File: config.mk
export PLATFORM = asap7
export DESIGN_NAME = cb_sw_alloc_flat
export DESIGN_NICKNAME = d
export VERILOG_FILES = /design/src/rtl/cb_sw_alloc_if.sv /design/src/rtl/cb_sw_alloc.sv /design/src/flat_wrapper.sv
export SDC_FILE = /design/constraint.sdc
export NUM_CORES = 1
export LEC_CHECK = 0
export BUFFER_PORTS_ARGS = -buffer_cell BUFx2_ASAP7_75t_R
export CORE_UTILIZATION = 55
export CORNER = TC
export CTS_CLUSTER_DIAMETER = 8
export DETAILED_ROUTE_END_ITERATION = 12
export PLACE_DENSITY = 0.85
export SETUP_SLACK_MARGIN = 30.0
export SYNTH_ARGS = -nofsm -noshare
export SYNTH_HDL_FRONTEND = slang
export SYNTH_SLANG_ARGS = --single-unit
File: constraint.sdc
# times in ps, capacitances in fF
create_clock -name clk -period 841 [get_ports clk]
set_input_delay 252.3 -clock clk [delete_from_list [all_inputs] [get_ports clk]]
set_output_delay 252.3 -clock clk [all_outputs]
set_load 0.5 [all_outputs]
File: src/rtl/cb_sw_alloc_if.sv
// Request/grant bundle between the route-compute/VC stage and the switch allocator.
// timeout_o is present only when SA_TIMEOUT_EN is defined.
interface cb_sw_alloc_if #(
  parameter int NPORT = 5,
  parameter int PORTW = 3
);
  logic [NPORT-1:0]       req_i;
  logic [NPORT*PORTW-1:0] port_i;
  logic [NPORT-1:0]       ivalid_i;
  logic [NPORT-1:0]       itail_i;
  logic [NPORT-1:0]       oready_i;
  logic [NPORT-1:0]       grt_o;
  logic [NPORT*NPORT-1:0] sel_o;
  logic [NPORT-1:0]       busy_o;
`ifdef SA_TIMEOUT_EN
  logic [NPORT-1:0]       timeout_o;
`endif

  modport master (
    output req_i, port_i, ivalid_i, itail_i, oready_i,
    input  grt_o, sel_o, busy_o
`ifdef SA_TIMEOUT_EN
    , input timeout_o
`endif
  );

  modport slave (
    input  req_i, port_i, ivalid_i, itail_i, oready_i,
    output grt_o, sel_o, busy_o
`ifdef SA_TIMEOUT_EN
    , output timeout_o
`endif
  );
endinterface

File: src/rtl/cb_sw_alloc.sv
// Switch allocator for the 5x5 router crossbar: per-output round-robin lock held until tail.
// Optional feature macro SA_TIMEOUT_EN adds a forced release after TIMEOUT idle owner cycles.
module cb_sw_alloc #(
  parameter int NPORT = 5,
  parameter int PORTW = 3
`ifdef SA_TIMEOUT_EN
  , parameter int TIMEOUT = 16
`endif
) (
  input logic          clk,
  input logic          rst_,
  cb_sw_alloc_if.slave bus
);
  typedef enum logic {IDLE = 1'b0, LOCKED = 1'b1} state_t;

  logic [NPORT-1:0] sel_arr [NPORT];
  logic [NPORT-1:0] owns;

  // Select fields are one-hot per output, so OR-ing them gives the set of owning inputs.
  always_comb begin
    owns = '0;
    for (int j = 0; j < NPORT; j++) begin
      owns = owns | sel_arr[j];
    end
  end

  assign bus.grt_o = owns;

  for (genvar gi = 0; gi < NPORT; gi++) begin : g_out
    state_t           state_reg;
    logic [PORTW-1:0] own_reg;
    logic [PORTW-1:0] ptr_reg;
    logic [PORTW-1:0] ptr_next;
    logic [PORTW-1:0] pick;
    logic [NPORT-1:0] sel_reg;
    logic [NPORT-1:0] cand;
    logic             found;
    logic             tail_rel;
    logic             drop_rel;
    logic             expire;
    int               idx;

    for (genvar gk = 0; gk < NPORT; gk++) begin : g_cand
      assign cand[gk] = bus.req_i[gk] && !owns[gk] &&
                        (bus.port_i[gk*PORTW +: PORTW] == PORTW'(gi));
    end

    // Round-robin scan starting at ptr_reg, wrapping modulo NPORT.
    always_comb begin
      pick  = '0;
      found = 1'b0;
      idx   = 0;
      for (int k = 0; k < NPORT; k++) begin
        idx = int'(ptr_reg) + k;
        if (idx >= NPORT) begin
          idx = idx - NPORT;
        end
        if (!found && cand[idx]) begin
          found = 1'b1;
          pick  = PORTW'(idx);
        end
      end
    end

    assign ptr_next = (own_reg == PORTW'(NPORT-1)) ? '0 : own_reg + PORTW'(1);
    assign tail_rel = bus.ivalid_i[own_reg] & bus.itail_i[own_reg] & bus.oready_i[gi];
    assign drop_rel = ~bus.req_i[own_reg];

`ifdef SA_TIMEOUT_EN
    localparam int CW = $clog2(TIMEOUT + 1);
    logic [CW-1:0] cnt_reg;
    logic          tout_reg;

    // Expires on the edge where this idle cycle would bring the count to TIMEOUT.
    assign expire = !bus.ivalid_i[own_reg] && (cnt_reg == CW'(TIMEOUT - 1));
    assign bus.timeout_o[gi] = tout_reg;
`else
    assign expire = 1'b0;
`endif

    always_ff @(posedge clk or negedge rst_) begin
      if (!rst_) begin
        state_reg <= IDLE;
        own_reg   <= '0;
        ptr_reg   <= '0;
        sel_reg   <= '0;
`ifdef SA_TIMEOUT_EN
        cnt_reg   <= '0;
        tout_reg  <= 1'b0;
`endif
      end else begin
`ifdef SA_TIMEOUT_EN
        tout_reg <= 1'b0;
`endif
        case (state_reg)
          IDLE: begin
            if (found) begin
              state_reg <= LOCKED;
              own_reg   <= pick;
              sel_reg   <= NPORT'(1) << pick;
            end
          end
          LOCKED: begin
            if (tail_rel || drop_rel || expire) begin
              state_reg <= IDLE;
              sel_reg   <= '0;
              ptr_reg   <= ptr_next;
`ifdef SA_TIMEOUT_EN
              cnt_reg   <= '0;
              tout_reg  <= !(tail_rel || drop_rel);
`endif
            end
`ifdef SA_TIMEOUT_EN
            else if (bus.ivalid_i[own_reg]) begin
              cnt_reg <= '0;
            end else begin
              cnt_reg <= cnt_reg + CW'(1);
            end
`endif
          end
          default: state_reg <= IDLE;
        endcase
      end
    end

    assign sel_arr[gi]                   = sel_reg;
    assign bus.sel_o[gi*NPORT +: NPORT]  = sel_reg;
    assign bus.busy_o[gi]                = (state_reg == LOCKED);
  end
endmodule

File: src/flat_wrapper.sv
// flat-port wrapper written by rule: the top's interface ports become plain ports
module cb_sw_alloc_flat 
#(
  parameter int NPORT = 5,
  parameter int PORTW = 3

)
  (clk, rst_, bus_req_i, bus_port_i, bus_ivalid_i, bus_itail_i, bus_oready_i, bus_grt_o, bus_sel_o, bus_busy_o);
  cb_sw_alloc_if #(.NPORT(NPORT), .PORTW(PORTW)) bus_i ();
  input logic clk;
  input logic rst_;
  input wire logic [$bits(bus_i.req_i)-1:0] bus_req_i;
  input wire logic [$bits(bus_i.port_i)-1:0] bus_port_i;
  input wire logic [$bits(bus_i.ivalid_i)-1:0] bus_ivalid_i;
  input wire logic [$bits(bus_i.itail_i)-1:0] bus_itail_i;
  input wire logic [$bits(bus_i.oready_i)-1:0] bus_oready_i;
  output wire logic [$bits(bus_i.grt_o)-1:0] bus_grt_o;
  output wire logic [$bits(bus_i.sel_o)-1:0] bus_sel_o;
  output wire logic [$bits(bus_i.busy_o)-1:0] bus_busy_o;
  assign bus_i.req_i = bus_req_i;
  assign bus_i.port_i = bus_port_i;
  assign bus_i.ivalid_i = bus_ivalid_i;
  assign bus_i.itail_i = bus_itail_i;
  assign bus_i.oready_i = bus_oready_i;
  assign bus_grt_o = bus_i.grt_o;
  assign bus_sel_o = bus_i.sel_o;
  assign bus_busy_o = bus_i.busy_o;
  cb_sw_alloc #(.NPORT(NPORT), .PORTW(PORTW)) u_core (.clk(clk), .rst_(rst_), .bus(bus_i));
endmodule
==> results of run 1 <==
## cell type report
class / count / share of cell area
multi-input combinational: 811 / 0.684
inverter: 106 / 0.0364
sequential: 60 / 0.179
timing repair buffer: 72 / 0.0413
tie: 60 / 0.0206
clock inverter: 2 / 0.00126
tap: 108 / 0.0247
clock buffer: 14 / 0.0132
## cells by family (layout without fill, tap and decap cells)
family	after synthesis	in the layout	synth area share
AO/OA/AOI/OAI	332	332	0.334
XOR/XNOR	17	17	0.0228
adder cells (fa/ha/maj)	2	2	0.00219
buffers and inverters	175	194	0.0816
flip-flops	60	60	0.190
other	1	60	0.000365
AND/OR/NAND/NOR	460	460	0.369
## how the worst max path moves through the flow
stage	to	slack, ps	depth (start not counted)
after detailed placement	u_core.g_out[0].sel_reg[2]$_DFFE_PN0P_	162	11
final	u_core.g_out[0].sel_reg[2]$_DFFE_PN0P_	223	11
after global routing	u_core.g_out[0].sel_reg[2]$_DFFE_PN0P_	215	11
after global placement	u_core.g_out[0].sel_reg[3]$_DFFE_PN0P_	170	11
after floorplan	u_core.g_out[2].sel_reg[0]$_DFFE_PN0P_	212	12
after CTS	u_core.g_out[0].sel_reg[2]$_DFFE_PN0P_	229	11
## metal layers
metal,share of wire,routed length [um]
M7,0,0
M4,0.16,498
M2,0.31,967
M6,0.00032,1
M3,0.49,1550
M5,0.038,119
## worst max-delay path: cells and delay by family
| kind | cells | cell delay, ps |
|---|---|---|
| buffers and inverters | 1 | 27 |
| AND/OR/NAND/NOR | 4 | 173 |
| AO/OA/AOI/OAI | 6 | 217 |
## power by group
part	switching, W	leakage, nW	total, W	internal, W
sequential	0.000108	10.1	0.000242	0.000134
clock	0.0000329	2.31	0.0000702	0.0000373
combinational	0.000551	80.7	0.00104	0.000491
## metrics by stage
step | hold slack (ps) | total power (W) | utilization | std cells | worst slack [ps]
2_1_floorplan | 57.6 | 0.00118 | - | 1106 | 212
3_3_place_gp | 65.4 | 0.00125 | 0.586 | 1217 | 170
3_5_place_dp | 65.7 | 0.00127 | 0.586 | 1217 | 162
4_1_cts | 65.6 | 0.00134 | 0.595 | 1233 | 229
5_1_grt | 67.9 | 0.00140 | 0.595 | 1233 | 215
6_report | 66.6 | 0.00135 | 0.595 | 1233 | 223
## layout by cell type, fill, tap and decap left out, types with 23 or more instances in the layout
master	Yosys	routed
AND2x2	69	69
AND3x1	62	62
AND4x1	34	34
AND5x1	39	39
AO21x1	78	78
AO221x1	23	23
BUFx2	66	73
DFFASRHQNx1	60	60
INVx1	106	106
NAND2x1	101	101
NOR2x1	45	45
OA211x2	40	40
OA21x2	68	68
OR2x2	31	31
OR3x1	42	42
TIEHIx1	1	60
==> impl_metrics.json, run 1 <==
{
  "cp.required_ps": 899,
  "synth_ff_type": "DFFASRHQNx1",
  "place.detailed.hpwl_um": 2380,
  "hold_viol_final": 0,
  "num_io_pins": 72,
  "hold_depth": 1,
  "yosys.area.top_type": "DFFASRHQNx1",
  "dieArea_um2": 281,
  "cts_max_level": 3,
  "cts_setup_buffers": 0,
  "track_usage": 0.133,
  "wirelength_um": 3130,
  "r2r_start": "u_core.g_out[0].ptr_reg[1]$_DFFE_PN0P_",
  "crit_start": "bus_req_i[3]",
  "antennaDiodeCount": 0,
  "die_h_um": 16.8,
  "synth_area_per_cell_um2": 0.114,
  "grtUsagem4": 0.0442,
  "cp_slowest_cell": "AND5x1",
  "p_per_area_mw_per_mm2": 10600,
  "relSlewSlack": 0.359,
  "fin_area_um2": 127,
  "seq_area_um2": 22.7,
  "via_per_inst": 8.86,
  "wire_per_inst_um": 2.54,
  "root_buffer": "BUFx4",
  "syn_inst": 1047,
  "fillers": 1169,
  "via_count": 10900,
  "antenna_left": 0,
  "dieWidth_um": 16.8,
  "reg2reg_to": "u_core.g_out[0].sel_reg[2]$_DFFE_PN0P_",
  "coreArea_um2": 214,
  "outcome": "finished clean",
  "drive_gt1_frac": 0.307,
  "grt_start_max_net_pins": 61,
  "ys_seq_area_frac": 0.190,
  "gp_congestion": 0.648,
  "multi_input_area_um2": 87.1,
  "dpl_cell_area_um2": 126,
  "setup_viol": 0,
  "synth_cell_types": 43,
  "report.final.slew_viol_count": 0,
  "drt_iter0_markers": 476,
  "nNetsFinal": 1157,
  "period_share": 0.735,
  "min_period_ps": 618,
  "synth_most_common_cell": "INVx1",
  "m2_usage": 0.295,
  "cp_slowest_stage_delay_ps": 54,
  "cts_tree": "built",
  "use_m3": 0.270,
  "grt_pass1_vias": 9271,
  "clock.fmax_ghz": 1.62,
  "synthToLayoutAreaGrowth_pct": 6.43,
  "start_kind": "input pin",
  "critPathKind": "in -> reg",
  "hold_start": "u_core.g_out[4].sel_reg[1]$_DFFE_PN0P_",
  "ir_drop_mv": 2.74,
  "grt_busiest_layer": "M2",
  "clkTransAtPathRegs_ps": 20,
  "r2r_slack_ps": 242,
  "crit_chain": "BUFx2 -> AND3x1 -> AND5x1 -> OR3x1 -> OA211x2 -> AO21x1 -> OR3x1 -> OAI21x1 -> AOI21x1 -> OA21x2 -> AO32x1",
  "cts_hold_buf": 0,
  "worst_pin_slew_ps": 205,
  "cp.arrival_ps": 676,
  "ys_warn_count": 1,
  "cpMostUsedCell": "OR3x1",
  "finalSetupTns_ps": 0,
  "rsz0062_at_grt": "no",
  "drt_pass1_iterations": 4,
  "globalRouteOverflowTotal": 0,
  "min_to": "u_core.g_out[4].sel_reg[1]$_DFFE_PN0P_",
  "largest_reg_flops": 25,
  "cp-end-kind": "register",
  "cts_buffers": 9,
  "p_leak_nw": 93.1,
  "critPathMaxFanout": 10,
  "syn-cell-area_um2": 120,
  "r2r_cells": 10,
  "io_buffers": 71,
  "clkLatencyLatePin_ps": 66,
  "max_cap_viol_count": 0,
  "cts.path.max_buffers": 2,
  "start_util": 0.559,
  "synth_commonest_cells": "106 x INVx1, 101 x NAND2x1, 78 x AO21x1, 69 x AND2x2, 68 x OA21x2",
  "cts_sinks": 60,
  "grt_first_pass_wirelength_um": 4820,
  "hold_class": "reg -> reg",
  "row_count": 54,
  "ys_ff_latch": 60,
  "skew_ps": 4.89,
  "cts.repair.resized": 0,
  "async_reset_ff_frac": 1.00,
  "synth.area.top_cells": "DFFASRHQNx1 19%, NAND2x1 7.4%, OA21x2 5.8%, AO21x1 5.7%, AND2x2 5.0%",
  "synth_top_area_share": 0.190,
  "drc_errors": 0
}
No activity file was read; power rests on OpenSTA's default activity.
==> inputs of run 2 (changes only) <==
==> constraint.sdc (replaced) <==
# times in ps, capacitances in fF
create_clock -name clk -period 600 [get_ports clk]
set_input_delay 180 -clock clk [delete_from_list [all_inputs] [get_ports clk]]
set_output_delay 180 -clock clk [all_outputs]
set_load 0.5 [all_outputs]
==> impl_metrics.json, run 2 (synthesis results as in run 1) <==
{
  "relSlewSlack": 0.412,
  "drt_iter0_markers": 471,
  "p_leak_nw": 95.9,
  "crit_start": "bus_req_i[3]",
  "coreArea_um2": 214,
  "antennaDiodeCount": 0,
  "multi_input_area_um2": 87.1,
  "grtUsagem4": 0.0456,
  "io_buffers": 71,
  "cts_hold_buf": 0,
  "wirelength_um": 3100,
  "via_count": 10900,
  "nNetsFinal": 1182,
  "dpl_cell_area_um2": 128,
  "r2r_start": "u_core.g_out[1].ptr_reg[0]$_DFFE_PN0P_",
  "grt_first_pass_wirelength_um": 4750,
  "clock.fmax_ghz": 1.89,
  "cts_setup_buffers": 0,
  "use_m3": 0.257,
  "seq_area_um2": 22.7,
  "critPathMaxFanout": 8,
  "utilization": 0.605,
  "cts_sinks": 60,
  "clkTransAtPathRegs_ps": 22,
  "setup_viol": 0,
  "synthToLayoutAreaGrowth_pct": 8.32,
  "start_util": 0.559,
  "row_count": 54,
  "critPathKind": "in -> reg",
  "cp-end-kind": "register",
  "final_cell_mix": "106 x INVx1, 101 x NAND2x1, 78 x AO21x1, 72 x BUFx2, 69 x AND2x2",
  "track_usage": 0.129,
  "fin_area_um2": 130,
  "dieArea_um2": 281,
  "cp.required_ps": 643,
  "die_h_um": 16.8,
  "grt_pass1_vias": 9294,
  "cp.arrival_ps": 572,
  "antenna_left": 0,
  "dieWidth_um": 16.8,
  "cts.path.max_buffers": 2,
  "gp_congestion": 0.651,
  "worst_pin_slew_ps": 188,
  "skew_ps": 4.17,
  "max_cap_viol_count": 0,
  "hold_class": "reg -> reg",
  "globalRouteOverflowTotal": 0,
  "drive_gt1_frac": 0.322,
  "root_buffer": "BUFx4",
  "cts_buffers": 9,
  "cts_max_level": 3,
  "layout_commonest_cell": "INVx1",
  "num_io_pins": 72,
  "min_period_ps": 530,
  "drt_pass1_iterations": 4,
  "clkLatencyLatePin_ps": 64,
  "grt_busiest_layer": "M2",
  "period_share": 0.883,
  "drc_errors": 0,
  "place_inst": 1242,
  "cts_tree": "built",
  "rsz0062_at_grt": "no",
  "p_per_area_mw_per_mm2": 14900,
  "via_per_inst": 8.66,
  "start_kind": "input pin",
  "hold_viol_final": 0,
  "cts.repair.resized": 0,
  "grt_start_max_net_pins": 40,
  "largest_reg_flops": 25,
  "hold_start": "u_core.g_out[3].sel_reg[3]$_DFFE_PN0P_",
  "outcome": "finished clean",
  "place.detailed.hpwl_um": 2410,
  "m2_usage": 0.299,
  "report.final.slew_viol_count": 0,
  "finalSetupTns_ps": 0,
  "fillers": 1155,
  "wire_per_inst_um": 2.46,
  "ir_drop_mv": 3.64,
  "fin_cells": 1258
}
==> run 2: cell count changes in the layout (fill, tap and decap cells not counted) <==
| cell | before | now |
|---|---|---|
| BUFx10 | 3 | 2 |
| BUFx2 | 73 | 72 |
| BUFx3 | 1 | 26 |
| BUFx8 | 0 | 2 |
==> run 2: final timing paths <==
kind                                                                to  slack, ps  depth (start not counted)
worst max-delay path            u_core.g_out[2].sel_reg[0]$_DFFE_PN0P_         70                         11
worst min-delay path            u_core.g_out[3].sel_reg[3]$_DFFE_PN0P_         68                          1
worst max register to register  u_core.g_out[1].own_reg[1]$_DFFE_PN0P_         81                         10
worst min register to register  u_core.g_out[3].sel_reg[3]$_DFFE_PN0P_         68                          1
max in group asynchronous       u_core.g_out[1].sel_reg[3]$_DFFE_PN0P_        349                          2
min in group asynchronous       u_core.g_out[3].ptr_reg[1]$_DFFE_PN0P_        142                          1
==> run 2: per-layer routing <==
| layer | wire length, um | vias to the layer above |
|---|---|---|
| M1 | - | 4007 |
| M2 | 997 | 5770 |
| M3 | 1500 | 1023 |
| M4 | 505 | 91 |
| M5 | 97 | 0 |
| M6 | 0 | 0 |
| M7 | 0 | - |
==> run 2: area by class of cell <==
cell class	instances	share of cell area
inverter	106	0.0358
multi-input combinational	811	0.672
sequential	60	0.175
clock buffer	14	0.0135
tap	108	0.0243
timing repair buffer	97	0.0575
tie	60	0.0202
clock inverter	2	0.00124
==> run 2: metrics by stage <==
stage	power (W)	hold slack, ps	setup WS (ps)
2_1_floorplan	0.00165	57.6	43.6
6_report	0.00193	67.6	70.4
3_3_place_gp	0.00179	65.9	11.6
5_1_grt	0.00199	68.9	64.1
3_5_place_dp	0.00180	67.2	6.16
4_1_cts	0.00191	67.0	77.0
==> run 2: worst max-delay path: stages <==
cell and delay [ps]:
BUFx2 22, AND4x1 42, AND3x1 42, OA211x2 35, AOI221x1 24, AOI21x1 44, OR4x1 43, NOR2x1 16
OR5x1 64, OR4x1 47, OAI21x1 9
==> run 2: where the power goes <==
part	internal [W]	total (W)	switching, W	leakage (nW)
combinational	0.000712	0.00155	0.000841	83.5
clock	0.0000548	0.000101	0.0000458	2.41
sequential	0.000187	0.000275	0.0000879	10.1
total	0.000954	0.00193	0.000975	95.9
==> inputs of run 3 (changes only) <==
==> constraint.sdc (replaced) <==
# times in ps, capacitances in fF
create_clock -name clk -period 600 [get_ports clk]
set_input_delay 60 -clock clk [delete_from_list [all_inputs] [get_ports clk]]
set_output_delay 60 -clock clk [all_outputs]
set_load 0.5 [all_outputs]
==> impl_metrics.json, run 3 (synthesis results as in run 1) <==
{
  "outcome": "finished clean",
  "power.switching_w": 0.000985,
  "die_h_um": 16.8,
  "start_util": 0.559,
  "max_cap_viol_count": 0,
  "pwr-share-clk": 0.050,
  "cts_tree": "built",
  "m4WireLength_um": 528,
  "p_per_area_mw_per_mm2": 14900,
  "drt_pass1_iterations": 4,
  "fillers": 1099,
  "drive_gt1_frac": 0.316,
  "grt_pass1_vias": 9112,
  "start_kind": "register",
  "largest_reg_flops": 25,
  "drt_iter0_markers": 396,
  "cts.path.max_buffers": 2,
  "worst_pin_slew_ps": 147,
  "wire_per_inst_um": 2.51,
  "via_count": 11000,
  "cts_sinks": 60,
  "crit_chain": "AND5x2 -> AND5x1 -> AO21x1 -> OA211x2 -> OR3x1 -> OA211x2 -> AO21x1 -> OR5x1 -> OR4x1 -> OAI21x1",
  "io_buffers": 71,
  "place.detailed.hpwl_um": 2420,
  "coreArea_um2": 214,
  "finalSetupTns_ps": 0,
  "wl_m2_um": 1010,
  "layout_commonest_cell": "INVx1",
  "clock.fmax_ghz": 1.94,
  "p_total_w": 0.00192,
  "cts_setup_buffers": 0,
  "wirelength_um": 3140,
  "cp.arrival_ps": 563,
  "nNetsFinal": 1173,
  "dieArea_um2": 281,
  "track_usage": 0.130,
  "critPathMaxFanout": 10,
  "clkTransAtPathRegs_ps": 23,
  "cts_buffers": 9,
  "min_period_ps": 514,
  "rsz0062_at_grt": "no",
  "p_leak_nw": 94.7,
  "pwr-share-comb": 0.805,
  "cp.required_ps": 649,
  "power_frac_seq": 0.145,
  "route.m3.wl_um": 1520,
  "p_int_w": 0.000933,
  "cts_max_level": 3,
  "multi_input_area_um2": 87.1,
  "drc_errors": 0,
  "hold_ws_ps": 17.7,
  "critPathKind": "reg -> reg",
  "final_cell_mix": "106 x INVx1, 101 x NAND2x1, 78 x AO21x1, 72 x BUFx2, 69 x AND2x2",
  "relSlewSlack": 0.541,
  "clkLatencyLatePin_ps": 65,
  "root_buffer": "BUFx4",
  "period_share": 0.857,
  "hold_class": "in -> async",
  "cp_slowest_stage_delay_ps": 80,
  "swShare": 0.514,
  "setup_viol": 0,
  "gp_congestion": 0.629,
  "cts_hold_buf": 0,
  "dieWidth_um": 16.8,
  "seq_area_um2": 22.7,
  "report.final.slew_viol_count": 0,
  "cts.repair.resized": 0,
  "cp-end-kind": "register",
  "antennaDiodeCount": 0,
  "grt_first_pass_wirelength_um": 4710,
  "via_per_inst": 8.81,
  "hold_viol_final": 0,
  "globalRouteOverflowTotal": 0,
  "ir_drop_mv": 3.84,
  "antenna_left": 0,
  "cp_slowest_cell": "DFFASRHQNx1",
  "row_count": 54,
  "num_io_pins": 72,
  "synthToLayoutAreaGrowth_pct": 7.58,
  "grt_start_max_net_pins": 43,
  "skew_ps": 4.70
}
## run 3: cell count changes in the layout (fill, tap and decap cells not counted), sizes merged
cell  delta
BUF     -12
INV      +3
## run 3: metrics by stage
stage	cell area, um2	setup WS [ps]	utilization	std cells
after floorplan	122	133	-	1106
after global placement	127	95.0	0.592	1232
after detailed placement	127	86.3	0.592	1232
after CTS	129	91.0	0.601	1248
after global routing	129	74.9	0.601	1249
final	129	85.8	0.601	1249
## run 3: power by group through the flow
stage	combinational, W	clock, W	sequential, W
after global placement	0.00150	0	0.000277
final	0.00154	0.0000964	0.000278
after CTS	0.00152	0.0000966	0.000275
after global routing	0.00159	0.000101	0.000281
after detailed placement	0.00151	0	0.000278
after floorplan	0.00142	0	0.000225
## run 3: final cells by class
class | count | area share
clock inverters | 5 | 0.00408
inverters | 106 | 0.0360
flip-flops and latches | 60 | 0.177
clock buffers | 11 | 0.0101
well taps | 108 | 0.0245
multi-input cells | 811 | 0.677
tie cells | 60 | 0.0204
repair buffers | 88 | 0.0516
## run 3: worst max-delay path, delay by kind of cell, from the launching register on
family / cells / cell delay (ps)
simple gates: 5 / 263
compound gates: 5 / 150
flops: 1 / 80
## run 3: worst paths after layout
| path | from | end | slack, ps | depth (start not counted) |
|---|---|---|---|---|
| min in group clk | u_core.g_out[0].sel_reg[0]$_DFFE_PN0P_ | u_core.g_out[0].sel_reg[0]$_DFFE_PN0P_ | 66 | 1 |
| worst min register to register | u_core.g_out[0].sel_reg[0]$_DFFE_PN0P_ | u_core.g_out[0].sel_reg[0]$_DFFE_PN0P_ | 66 | 1 |
| worst min-delay path | rst_ | u_core.g_out[3].ptr_reg[2]$_DFFE_PN0P_ | 18 | 2 |
| max in group asynchronous | rst_ | u_core.g_out[2].sel_reg[3]$_DFFE_PN0P_ | 465 | 3 |
| worst max-delay path | u_core.g_out[2].sel_reg[4]$_DFFE_PN0P_ | u_core.g_out[2].sel_reg[0]$_DFFE_PN0P_ | 86 | 10 |
| worst max register to register | u_core.g_out[2].sel_reg[4]$_DFFE_PN0P_ | u_core.g_out[2].sel_reg[0]$_DFFE_PN0P_ | 86 | 10 |
## run 3: layer usage
metal  GRT usage  share of wire  vias to the layer above
M2         0.310           0.32                     5809
M4        0.0388           0.17                      100
M6             0        0.00064                        0
M5        0.0241          0.025                        2
M7             0              0                        -
M1             -              -                     3989
M3         0.258           0.48                     1104
